**config.mk**
```make
export PLATFORM = asap7
export DESIGN_NAME = cook_timer_ctrl
export DESIGN_NICKNAME = d
export VERILOG_FILES = /design/src/rtl/cook_timer_ctrl.sv
export SDC_FILE = /design/constraint.sdc
export NUM_CORES = 1
export LEC_CHECK = 0
export ABC_AREA = 0
export BUFFER_PORTS_ARGS = -buffer_cell BUFx4_ASAP7_75t_R
export CAP_MARGIN = 10
export CELL_PAD_IN_SITES_DETAIL_PLACEMENT = 0
export CELL_PAD_IN_SITES_GLOBAL_PLACEMENT = 1
export CORE_ASPECT_RATIO = 1.5
export CORE_MARGIN = 1
export CORE_UTILIZATION = 44
export CORNER = TC
export DETAILED_ROUTE_END_ITERATION = 10
export PLACE_DENSITY_LB_ADDON = 0.15
export SLEW_MARGIN = 40
export SYNTH_ARGS = -nofsm -noshare
export SYNTH_HDL_FRONTEND = slang
export SYNTH_SLANG_ARGS = --single-unit
```
**constraint.sdc**
```tcl
# times in ps, capacitances in fF
create_clock -name clock -period 315 [get_ports clock]
set_input_delay 63 -clock clock [delete_from_list [all_inputs] [get_ports clock]]
set_output_delay 63 -clock clock [all_outputs]
set_load 0.5 [all_outputs]
```
**src/rtl/cook_timer_ctrl.sv**
```systemverilog
// cook_timer_ctrl: keypad entry, load strobe, 1 s tick and magnetron control for a 3-digit countdown
module cook_timer_ctrl #(
    parameter int TICK_DIV = 100
) (
    input  logic       clock,
    input  logic       clrn,
    input  logic       key_valid,
    input  logic [3:0] key_digit,
    input  logic       start,
    input  logic       stop,
    input  logic       clear,
    input  logic       door_closed,
    input  logic       all_zero,
    output logic       loadn,
    output logic       cnt_en,
    output logic [3:0] data_min,
    output logic [3:0] data_sec_tens,
    output logic [3:0] data_sec_ones,
    output logic       mag_on,
    output logic       done,
    output logic [2:0] state
);
    localparam int PW = $clog2(TICK_DIV);
    localparam logic [PW-1:0] PMAX = PW'(TICK_DIV - 1);

    typedef enum logic [2:0] {
        IDLE  = 3'd0,
        ENTRY = 3'd1,
        LOAD  = 3'd2,
        RUN   = 3'd3,
        PAUSE = 3'd4,
        DONE  = 3'd5
    } state_t;

    state_t        cur, nxt;
    logic [3:0]    ent_min, ent_tens, ent_ones;
    logic [PW-1:0] presc;
    logic          key_ok, entry_nz, shift;

    assign key_ok        = key_valid && (key_digit <= 4'd9);
    assign entry_nz      = |{ent_min, ent_tens, ent_ones};
    assign data_min      = ent_min;
    assign data_sec_tens = (ent_tens > 4'd5) ? 4'd5 : ent_tens;
    assign data_sec_ones = ent_ones;
    assign state         = cur;

    // state register; reset drops every state-decoded output at once
    always_ff @(posedge clock or negedge clrn) begin
        if (!clrn) cur <= IDLE;
        else       cur <= nxt;
    end

    // next state, key acceptance and control outputs; clear overrides everything
    always_comb begin
        nxt    = cur;
        shift  = 1'b0;
        loadn  = 1'b1;
        mag_on = 1'b0;
        done   = 1'b0;
        cnt_en = 1'b0;
        case (cur)
            IDLE: begin
                if (!stop && key_ok) begin
                    nxt   = ENTRY;
                    shift = 1'b1;
                end
            end
            ENTRY: begin
                if (stop) nxt = ENTRY;
                else if (start && door_closed && entry_nz) nxt = LOAD;
                else if (key_ok) shift = 1'b1;
            end
            LOAD: begin
                loadn = 1'b0;
                nxt   = RUN;
            end
            RUN: begin
                mag_on = 1'b1;
                cnt_en = (presc == PMAX) && !all_zero;
                if (stop || !door_closed) nxt = PAUSE;
                else if (all_zero) nxt = DONE;
            end
            PAUSE: begin
                if (stop) nxt = IDLE;
                else if (start && door_closed) nxt = RUN;
            end
            DONE: begin
                done = 1'b1;
                if (stop || !door_closed || key_valid) nxt = IDLE;
            end
            default: nxt = IDLE;
        endcase
        if (clear) begin
            nxt   = IDLE;
            shift = 1'b0;
        end
    end

    // entry digits shift left on each accepted key and empty whenever IDLE is entered
    always_ff @(posedge clock or negedge clrn) begin
        if (!clrn) begin
            ent_min  <= 4'd0;
            ent_tens <= 4'd0;
            ent_ones <= 4'd0;
        end else if (nxt == IDLE) begin
            ent_min  <= 4'd0;
            ent_tens <= 4'd0;
            ent_ones <= 4'd0;
        end else if (shift) begin
            ent_min  <= ent_tens;
            ent_tens <= ent_ones;
            ent_ones <= key_digit;
        end
    end

    // tick prescaler: restarts on load, advances only while RUN continues, held across pause
    always_ff @(posedge clock or negedge clrn) begin
        if (!clrn) presc <= '0;
        else if (cur == LOAD) presc <= '0;
        else if (cur == RUN && nxt == RUN) presc <= (presc == PMAX) ? '0 : presc + 1'b1;
    end
endmodule
```
; ---- Yosys cells after proc, flatten, opt, wreduce, memory -nomap -nowiden
; Cells that the tools add are included.
[word_totals]
ff_bits = 22
output_inout_bits = 19
elab_cells = 61
inputBits = 12
[op_classes]
mux = 30
n_addsub = 1
n_reduce_logical = 16
n_lt_le_gt_ge = 2
eq_ne = 7
[op_table]
columns = operator, n
row1 = $mux 4, 7
row2 = $mux 3, 9
row3 = $mux 7, 3
row4 = $pmux 3 s6, 1
row5 = $reduce_or 12->1, 1
row6 = $eq 3x2->1 const B, 3
row7 = $mux 1, 9
row8 = $add 7x1->7 const B, 1
row9 = $eq 7x7->1 const B, 1
row10 = $eq 3x3->1 const B, 2
row11 = $logic_and 1x1->1, 6
row12 = $logic_not 3->1, 2
row13 = $gt 4x3->1 const B, 1
row14 = $le 4x4->1 const B, 1
row15 = $reduce_bool 2->1, 2
row16 = $eq 3x1->1 const B, 1
row17 = $logic_not 1->1, 3
row18 = $logic_or 1x1->1, 2
row19 = $pmux 1 s2, 1

; ---- Logic depth before layout (Yosys ltp)
; Gate-level depths: netlist of the first run.
[depth]
ltp_word = 10
mapped_depth = 8
ltp_nobuf = 6

; ---- Worst setup path before layout of the first run
; No wires, ideal clock.
[synth_timing]
path_kind = flip-flop to flip-flop
from = register ent_tens[2]
to = register ent_min[0] (netlist: data_min[0])
period_less_slack_ps = 274.0
setup_slack_ps = 41.0
arrival_ps = 265.5
stages_incl_launch_ff = 7
path_buffers = 1
t_required_ps = 306.5
path_cell_list = DFFASRHQNx1 > AND4x1 > AND3x2 > NOR2x1 > OR5x1 > BUFx6f > OA211x2
[synth_via]
elab_chain_cells = 8
elab_cells_between_ends = 13
cone_classes = mux: 9 / reduce/logical: 4
[synth_lines]
columns = item, line_no
row1 = start: declaration, 36  ; logic [3:0] ent_min, ent_tens, ent_ones;
row2 = start signal: assignment, 111  ; ent_tens <= ent_ones;
row3 = $reduce_or 12->1 (*), 41  ; assign entry_nz = |{ent_min, ent_tens, ent_ones};
row4 = $logic_and 1x1->1 (*), 70  ; else if (start && door_closed && entry_nz) nxt = LOAD;
row5 = $mux 3, 70
row6 = $mux 3, 69  ; if (stop) nxt = ENTRY;
row7 = $pmux 3 s6, 61  ; case (cur)
row8 = $mux 3, 93  ; if (clear) begin
row9 = $logic_not 3->1, 105  ; end else if (nxt == IDLE) begin
row10 = $mux 4 or $reduce_bool 2->1 (tied branches), n/a
row11 = end signal: assignment, 110  ; ent_min <= ent_tens;
row12 = end: declaration, 36
; Every way passes the cells marked *; elsewhere a longest branch is shown, timed or not.
; A chain may end at the register's enable or synchronous reset.

; ---- Final worst setup path of the first run
[layout_timing]
from = register presc[0]
to = output port cnt_en
[layout_via]
elab_chain_cells = 3
[layout_lines]
columns = item, line_no
row1 = start: declaration, 37  ; logic [PW-1:0] presc;
row2 = start signal: assignment, 120  ; else if (cur == RUN && nxt == RUN) presc <= (presc == PMAX) ? '0 : presc + 1'b1;
row3 = $eq 7x7->1, 79  ; cnt_en = (presc == PMAX) && !all_zero;
row4 = $logic_and 1x1->1, 79
row5 = $mux 1, 61
row6 = end: declaration, 15  ; output logic cnt_en,
; No other way between the ends.

==> results of run 1 <==
==> power groups by stage <==
stage	clock network [mW]	logic (mW)	registers [mW]
3_3_place_gp	0	0.0262	0.0513
5_1_grt	0.0410	0.0291	0.0493
2_1_floorplan	0	0.0178	0.0511
6_report	0.0378	0.0277	0.0492
4_1_cts	0.0387	0.0276	0.0492
3_5_place_dp	0	0.0264	0.0513
==> through the flow <==
| step | hold WS (ps) | cells |
|---|---|---|
| floorplan | 41.8 | 186 |
| global placement | 75.0 | 274 |
| detailed placement | 74.9 | 274 |
| CTS | 13.1 | 281 |
| global route | 10.8 | 281 |
| finish | 11.9 | 281 |
==> layout make-up <==
type,count,area (µm²)
repair buffers,40,3.92
tie cells,23,1.01
well taps,62,1.81
flip-flops and latches,22,8.34
clock buffers,3,0.219
multi-input cells,105,11.0
clock inverters,1,0.0729
fillers,298,19.9
inverters,25,1.20
==> path summary, 6_finish.rpt <==
path / slack [ps] / startpoint / end / cells after the start
max: 9 / presc[0]$_DFFE_PN0P_ / cnt_en / 4
min: 12 / clrn / data_min[3]$_DFFE_PN0P_ / 1
max reg2reg: 18 / data_min[3]$_DFFE_PN0P_ / data_sec_ones[1]$_DFFE_PN0P_ / 6
min reg2reg: 75 / presc[4]$_DFFE_PN0P_ / presc[4]$_DFFE_PN0P_ / 2
max in group asynchronous: 278 / clrn / ent_tens[0]$_DFFE_PN0P_ / 1
min in group clock: 62 / clear / presc[4]$_DFFE_PN0P_ / 4
==> sequential cells by signal, indices dropped and copies added, names as in the netlist <==
register	count
ent_tens	4
data_min	4
data_sec_ones	4
presc	7
state	3
==> synthesized netlist by cell type, types with 4 or more instances <==
library cell	n	area, µm²
OR3x1	4	0.350
AO21x1	11	0.962
NOR2x1	5	0.437
OA211x2	27	3.15
AND4x1	8	0.816
BUFx2	7	0.510
AND5x1	4	0.467
AND2x2	6	0.525
DFFASRHQNx1	22	8.34
AND3x1	7	0.612
AOI21x1	8	0.933
OR2x2	4	0.350
INVx1	21	0.919
OR5x1	4	0.467
OA21x2	4	0.408
==> worst max-delay path: cells and delay by family (launching register included) <==
| family | cells | cell delay, ps |
|---|---|---|
| DFF | 1 | 85 |
| and+or+nand+nor | 3 | 84 |
| buffers and inverters | 1 | 24 |
==> layout by cell type (no fill, tap or decap), drive strengths merged, types with 3 or more instances in the layout <==
cell and instances:
AND2 6, OA21 4, AND3 9, OR5 4, TIEHI 22, AOI21 8
AO21 11, INV 26, OAI21 3, AO221 3, OR3 4, DFFASRHQN 22
AND5 4, NAND2 3, OA211 27, BUF 43, NOR2 5, OR2 4
AND4 8
==> kinds of logic after synthesis <==
family | share of synthesized area, %
compound gates | 29.5
buf+inv | 10.3
flops | 38.5
other cells | 0.404
simple gates | 21.2
==> metal layers <==
layer / vias up / GRT usage [%] / routed length (µm)
M7: - / 0 / 0
M6: 0 / 0 / 0
M5: 0 / 1.72 / 9
M4: 9 / 2.40 / 41
M3: 93 / 16.2 / 264
M2: 965 / 14.2 / 154
M1: 689 / - / -
==> results_dict.tcl, run 1 <==
set metrics [dict create \
    synth_warnings 1 \
    die_y_um 10.6 \
    required_ps 252 \
    io-pin-count 31 \
    path_max_fanout 6 \
    cp_slowest_cell "DFFASRHQNx1" \
    sw_frac_of_total_pct 38.0 \
    path_clk_slew_ps 42 \
    ys_seq_elements 22 \
    ant_nets 0 \
    finalCritPeriodShare_pct 97.3 \
    drv_slew 0 \
    gp_routability_congestion 0.543 \
    syn_area_per_cell_um2 0.131 \
    place_hpwl_um 371 \
    fin_ws_ps 8.65 \
    layout.nets 232 \
    die-area_um2 81.8 \
    clk_path_buf_depth 2 \
    p_clk_share_pct 33.0 \
    dr.pass1.iters 3 \
    combPwrFrac_pct 24.1 \
    grt_pass1_wl_um 768 \
    fmax_ghz 3.26 \
    async_reset_ff_share_pct 100 \
    antennaDiodeCount 0 \
    ys_seq_area_share_pct 38.5 \
    power_per_cell_area_nw_per_um2 4160 \
    die_w_um 7.73 \
    arrival_ps 243 \
    io_buffers 29 \
    viasPerCell 6.25 \
    numCtsBuffers 3 \
    hold_viol_final 0 \
    cts_tree "done" \
    drcViolationCount 0 \
    internal_power_mw 0.0711 \
    worstPathCellList "NOR2x1, AND2x2, AND4x1, BUFx4" \
    grt_max_degree 23 \
    worstSetupEndpointType "output port" \
    cts.sinks 22 \
    grt_remaining_overflow 0 \
    num_rows 31 \
    start_util_pct 45.6 \
    synthesis.area_um2 21.6 \
    area_growth_syn_to_layout_pct 27.3 \
    netlist_instances 165 \
    holdCritPathClass "in -> async" \
    cts_resized 0 \
    grt_use_total_pct 7.17 \
    power_mw 0.115 \
    num_vias 1756 \
    leakagePower_nw 25.2 \
    ys.flop_type "DFFASRHQNx1" \
    routed_wl_um 469 \
    setup_viol 0 \
    dp_slack_ps 19.3 \
    clock_latency_ps 50 \
    cts_setup_buffers 3 \
    finalInstanceArea_um2 27.5 \
    slew_headroom_pct 65.8 \
    drive_gt1_share_pct 42.0 \
    clockRootBuffer "BUFx2" \
    path_class "reg -> out" \
    cts.hold.buffers_added 0 \
    maxCapViolCount 0 \
    p_seq_share_pct 42.9 \
    totalNegativeSetupSlack_ps 0 \
    rsz0062_at_grt "no" \
    fp.coreArea_um2 47.5 \
    status "finished clean" \
    fin_crit_ps 306 \
    placed_area_um2 27.0 \
    cts_max_level 1 \
    drtIter0Drc 86 \
    wl_per_cell_um 1.67 \
    clock_skew_ps 5.89 \
    p_sw_mw 0.0436 \
    synth.distinct_cells 28 \
    ir_drop_v 0.00221 \
    cpPeakStageDelay_ps 85 \
    grt_pass1_vias 1709 \
    start_kind "flop" \
    worst_slew_pin_slew_ps 109 \
    final_core_util_pct 58.0 \
]
Note: power is estimated with default switching activity, not from simulation.
==> inputs of run 2 (changes only) <==
--- a/config.mk
+++ b/config.mk
@@ -16,6 +16,7 @@
 export CORNER = TC
 export DETAILED_ROUTE_END_ITERATION = 10
 export PLACE_DENSITY_LB_ADDON = 0.15
+export SETUP_SLACK_MARGIN = 20.0
 export SLEW_MARGIN = 40
 export SYNTH_ARGS = -nofsm -noshare
 export SYNTH_HDL_FRONTEND = slang
==> run 2 against run 1 <==
  * Sequential share of layout area is 1.3 points lower
  * Sequential cell count stayed put
  * Utilization grew 2.6 points
  * Die area is the same
  * Highest routed layer unchanged
==> results_dict.tcl, run 2 (synthesized netlist as in run 1, its figures left out) <==
set metrics [dict create \
    die_w_um 7.73 \
    clockRootBuffer "BUFx2" \
    fin_crit_ps 293 \
    grt_remaining_overflow 0 \
    clock_latency_ps 51 \
    totalNegativeSetupSlack_ps 0 \
    maxCapViolCount 0 \
    ir_drop_v 0.00221 \
    rsz0062_at_grt "yes" \
    worstSetupEndpointType "output port" \
    grt_max_degree 23 \
    arrival_ps 230 \
    num_vias 1803 \
    path_max_fanout 3 \
    leakagePower_nw 27.9 \
    largest_reg_flops 7 \
    clock_skew_ps 6.59 \
    finalInstanceArea_um2 28.8 \
    cpPeakStageDelay_ps 70 \
    use_m3_pct 17.4 \
    antennaDiodeCount 0 \
    fin_ws_ps 22.3 \
    grt.busiest_layer "M3" \
    worst_slew_pin_slew_ps 78.2 \
    numCtsBuffers 3 \
    holdCritPathClass "in -> async" \
    num_rows 31 \
    wl_per_cell_um 1.69 \
    power_mw 0.118 \
    power_per_cell_area_nw_per_um2 4080 \
    grtUsagem2_pct 14.6 \
    hold_viol_final 0 \
    globalRoutem4Util_pct 2.40 \
    path_clk_slew_ps 44 \
    fmax_ghz 3.42 \
    grt_pass1_vias 1764 \
    setup_viol 0 \
    layoutNonFillerInstCount 291 \
    fp.coreArea_um2 47.5 \
    die_y_um 10.6 \
    routed_wl_um 491 \
    grt_pass1_wl_um 808 \
    mostFrequentLayoutCells "BUFx4, OA211x2, DFFASRHQNx1, TIEHIx1, INVx1" \
    layout.nets 242 \
    drive_gt1_share_pct 45.9 \
    status "finished clean" \
    slew_headroom_pct 75.5 \
    io_buffers 29 \
    clk_path_buf_depth 2 \
    largest_register "presc" \
    ant_nets 0 \
    placed_area_um2 27.0 \
    cp_slowest_cell "DFFASRHQNx1" \
    required_ps 252 \
    drtIter0Drc 95 \
    cpMostUsedCell "AND4x1" \
    cts_max_level 1 \
    final_core_util_pct 60.7 \
    grt_use_total_pct 7.55 \
    cts_tree "done" \
    die-area_um2 81.8 \
    area_growth_syn_to_layout_pct 33.1 \
    finalCritPeriodShare_pct 92.9 \
    cts.sinks 22 \
    start_kind "flop" \
    gp_routability_congestion 0.543 \
    drv_slew 0 \
    dp.cells 274 \
    final_common_cell "BUFx4" \
    holdWs_ps 10.6 \
    dp_slack_ps 19.3 \
    dr.pass1.iters 4 \
    io-pin-count 31 \
    worstPathCellList "INVx1, AND4x1, AND4x1, BUFx4f" \
    start_util_pct 45.6 \
    viasPerCell 6.20 \
    place_hpwl_um 371 \
    drcViolationCount 0 \
    path_class "reg -> out" \
]
-- run 2: cell types whose count changed in the layout (fill, tap and decap cells not counted) --
cell | previous run | this run
BUFx4 | 29 | 28
BUFx6f | 0 | 2
AND3x4 | 0 | 2
OR5x2 | 0 | 1
INVx1 | 21 | 20
AND3x2 | 2 | 1
OR5x1 | 4 | 3
BUFx4f | 0 | 1
AND3x1 | 7 | 6
INVx2 | 2 | 3
BUFx3 | 11 | 19
-- run 2: final timing paths --
| kind | endpoint | slack, ps | cells past startpoint | startpoint |
|---|---|---|---|---|
| worst max-delay path | cnt_en | 22 | 4 | presc[6]$_DFFE_PN0P_ |
| worst min-delay path | data_min[3]$_DFFE_PN0P_ | 11 | 1 | clrn |
| worst max register to register | data_min[1]$_DFFE_PN0P_ | 26 | 5 | state[1]$_DFF_PN0_ |
| worst min register to register | presc[4]$_DFFE_PN0P_ | 75 | 2 | presc[4]$_DFFE_PN0P_ |
| max in group asynchronous | state[1]$_DFF_PN0_ | 280 | 1 | clrn |
| min in group clock | presc[4]$_DFFE_PN0P_ | 62 | 4 | clear |
-- run 2: repair_timing --
action | CTS | global route
pin swaps | 3 | 2
hold buffers | 0 | 0
gates cloned | 0 | 0
setup buffers | 9 | 4
setup endpoints to repair | 15 | 14
gates resized for setup | 3 | 3
-- run 2: layout make-up --
type                            instances  area (µm²)
Multi-Input combinational cell        105        11.2
Tie cell                               23        1.01
Inverter                               25        1.21
Fill cell                             304        18.7
Clock inverter                          1      0.0729
Timing Repair Buffer                   50        4.93
Tap cell                               62        1.81
Sequential cell                        22        8.34
Clock buffer                            3       0.219
-- run 2: report_power, final --
| part | leakage, nW | switching (mW) | total, mW | internal [mW] |
|---|---|---|---|---|
| clock | 0.281 | 0.0272 | 0.0385 | 0.0113 |
| combinational | 24.5 | 0.0165 | 0.0307 | 0.0142 |
| sequential | 3.11 | 0.00111 | 0.0484 | 0.0473 |
| total | 27.9 | 0.0448 | 0.118 | 0.0727 |
-- run 2: routing by layer --
metal  wire (µm)  vias up
M1             -      709
M2           152      973
M3           278      107
M4            49       14
M5            11        0
M6             0        0
M7             0        -
-- run 2: critical path, delay by kind of cell (launching register included) --
kind | cells | cell delay [ps]
flip-flops | 1 | 70
buffers and inverters | 2 | 38
AND/OR/NAND/NOR | 2 | 71
==> inputs of run 3 (changes only) <==
--- a/config.mk
+++ b/config.mk
@@ -6,6 +6,7 @@
 export NUM_CORES = 1
 export LEC_CHECK = 0
 export ABC_AREA = 0
+export ABC_CLOCK_PERIOD_IN_PS = 315
 export BUFFER_PORTS_ARGS = -buffer_cell BUFx4_ASAP7_75t_R
 export CAP_MARGIN = 10
 export CELL_PAD_IN_SITES_DETAIL_PLACEMENT = 0
@@ -16,6 +17,7 @@
 export CORNER = TC
 export DETAILED_ROUTE_END_ITERATION = 10
 export PLACE_DENSITY_LB_ADDON = 0.15
+export REMOVE_ABC_BUFFERS = 1
 export SETUP_SLACK_MARGIN = 20.0
 export SLEW_MARGIN = 40
 export SYNTH_ARGS = -nofsm -noshare
==> run 3 against run 2 <==
  * Cell count is 1.7% lower
  * Clock skew is 2.2 ps lower
  * Via count is 0.83% higher
  * Critical endpoint unchanged
  * Largest power group unchanged
==> results_dict.tcl, run 3 (synthesized netlist as in run 1, its figures left out) <==
set metrics [dict create \
    largest_register "presc" \
    fin_crit_ps 291 \
    fillers 304 \
    worstSetupEndpointType "output port" \
    cpMostUsedCell "AND4x1" \
    globalRoutem4Util_pct 1.99 \
    wl_per_cell_um 1.67 \
    grt_pass1_wl_um 772 \
    grt_use_total_pct 7.21 \
    cts_max_level 1 \
    numCtsBuffers 3 \
    arrival_ps 228 \
    slew_headroom_pct 76.2 \
    fp.coreArea_um2 47.5 \
    finalCritPeriodShare_pct 92.5 \
    gp_routability_congestion 0.575 \
    wl_m3_um 266 \
    cp_slowest_cell "DFFASRHQNx1" \
    antennaDiodeCount 0 \
    maxCapViolCount 0 \
    finalInstanceArea_um2 28.5 \
    clk_path_buf_depth 2 \
    status "finished clean" \
    grt.busiest_layer "M3" \
    clock_latency_ps 48 \
    io-pin-count 31 \
    grt_max_degree 23 \
    fmax_ghz 3.43 \
    power_per_cell_area_nw_per_um2 4370 \
    layout.nets 237 \
    grt_pass1_vias 1688 \
    cp_top_family "simple AND/OR/NAND/NOR gates" \
    cts.hold.buffers_added 0 \
    cpPeakStageDelay_ps 69 \
    final_common_cell "BUFx4" \
    power_mw 0.124 \
    die_w_um 7.73 \
    final_core_util_pct 60.0 \
    die_y_um 10.6 \
    viasPerCell 6.36 \
    start_util_pct 45.6 \
    cts.sinks 22 \
    cts_tree "done" \
    m4WireLength_um 34 \
    drv_slew 0 \
    worst_slew_pin_slew_ps 76.0 \
    routed_wl_um 479 \
    drive_gt1_share_pct 44.6 \
    path_clk_slew_ps 38 \
    wl_m2_um 164 \
    drcViolationCount 0 \
    clockRootBuffer "BUFx2" \
    num_rows 31 \
    ant_nets 0 \
    grtUsagem2_pct 14.4 \
    grt_remaining_overflow 0 \
    totalNegativeSetupSlack_ps 0 \
    clock_skew_ps 4.44 \
    die-area_um2 81.8 \
    setup_viol 0 \
    ir_drop_v 0.00255 \
    use_m3_pct 16.1 \
    largest_reg_flops 7 \
    hold_viol_final 0 \
    num_vias 1818 \
    place_hpwl_um 364 \
    worst-path-buf-inv 2 \
    mostFrequentLayoutCells "BUFx4, OA211x2, DFFASRHQNx1, TIEHIx1, INVx1" \
    worstPathCellList "INVx1, AND4x1, AND4x1, BUFx4f" \
    leakagePower_nw 27.2 \
    io_buffers 29 \
    path_class "reg -> out" \
    drtIter0Drc 68 \
    holdCritPathClass "in -> async" \
    rsz0062_at_grt "yes" \
    dr.pass1.iters 3 \
    path_max_fanout 3 \
    area_growth_syn_to_layout_pct 31.7 \
    placed_area_um2 26.8 \
    start_kind "flop" \
    required_ps 252 \
]
[run 3: routing by layer]
metal,vias up,part of all wire [%]
M4,15,7.1
M7,-,0
M6,0,0
M3,94,56
M2,1010,34
M5,0,2.7
M1,699,-
[run 3: stage by stage]
step	setup slack, ps	hold WS (ps)	std cells
after floorplan	15.9	41.8	175
after global placement	19.8	74.8	272
after detailed placement	22.2	75.4	272
after CTS	15.6	15.1	281
after global routing	16.0	12.2	286
final	23.5	13.7	286
[run 3: area by class of cell]
cell class,count,area (µm²),area share [%]
Clock buffer,4,0.394,1.38
Inverter,25,1.24,4.35
Tie cell,23,1.01,3.53
Sequential cell,22,8.34,29.3
Multi-Input combinational cell,105,11.2,39.4
Tap cell,62,1.81,6.35
Timing Repair Buffer,45,4.49,15.8
[run 3: timing repair]
| action | 4_1_cts | 5_1_grt |
|---|---|---|
| setup buffers | 5 | 5 |
| gates resized for setup | 2 | 6 |
| pin swaps | 0 | 4 |
| endpoints found under the setup margin | 14 | 15 |
[run 3: final timing paths]
path | slack [ps] | to | depth (start not counted) | from
worst max-delay path | 24 | cnt_en | 4 | presc[6]$_DFFE_PN0P_
worst min-delay path | 14 | ent_tens[3]$_DFFE_PN0P_ | 1 | clrn
worst max register to register | 26 | data_min[0]$_DFFE_PN0P_ | 5 | state[1]$_DFF_PN0_
worst min register to register | 75 | presc[4]$_DFFE_PN0P_ | 2 | presc[4]$_DFFE_PN0P_
max in group asynchronous | 278 | data_sec_ones[2]$_DFFE_PN0P_ | 1 | clrn
min in group clock | 64 | presc[3]$_DFFE_PN0P_ | 4 | clear
[run 3: power by group]
part	internal (mW)	total [mW]	switching, mW
Combinational	0.0137	0.0299	0.0162
Clock	0.0205	0.0460	0.0255
Sequential	0.0473	0.0485	0.00121
Total	0.0815	0.124	0.0429
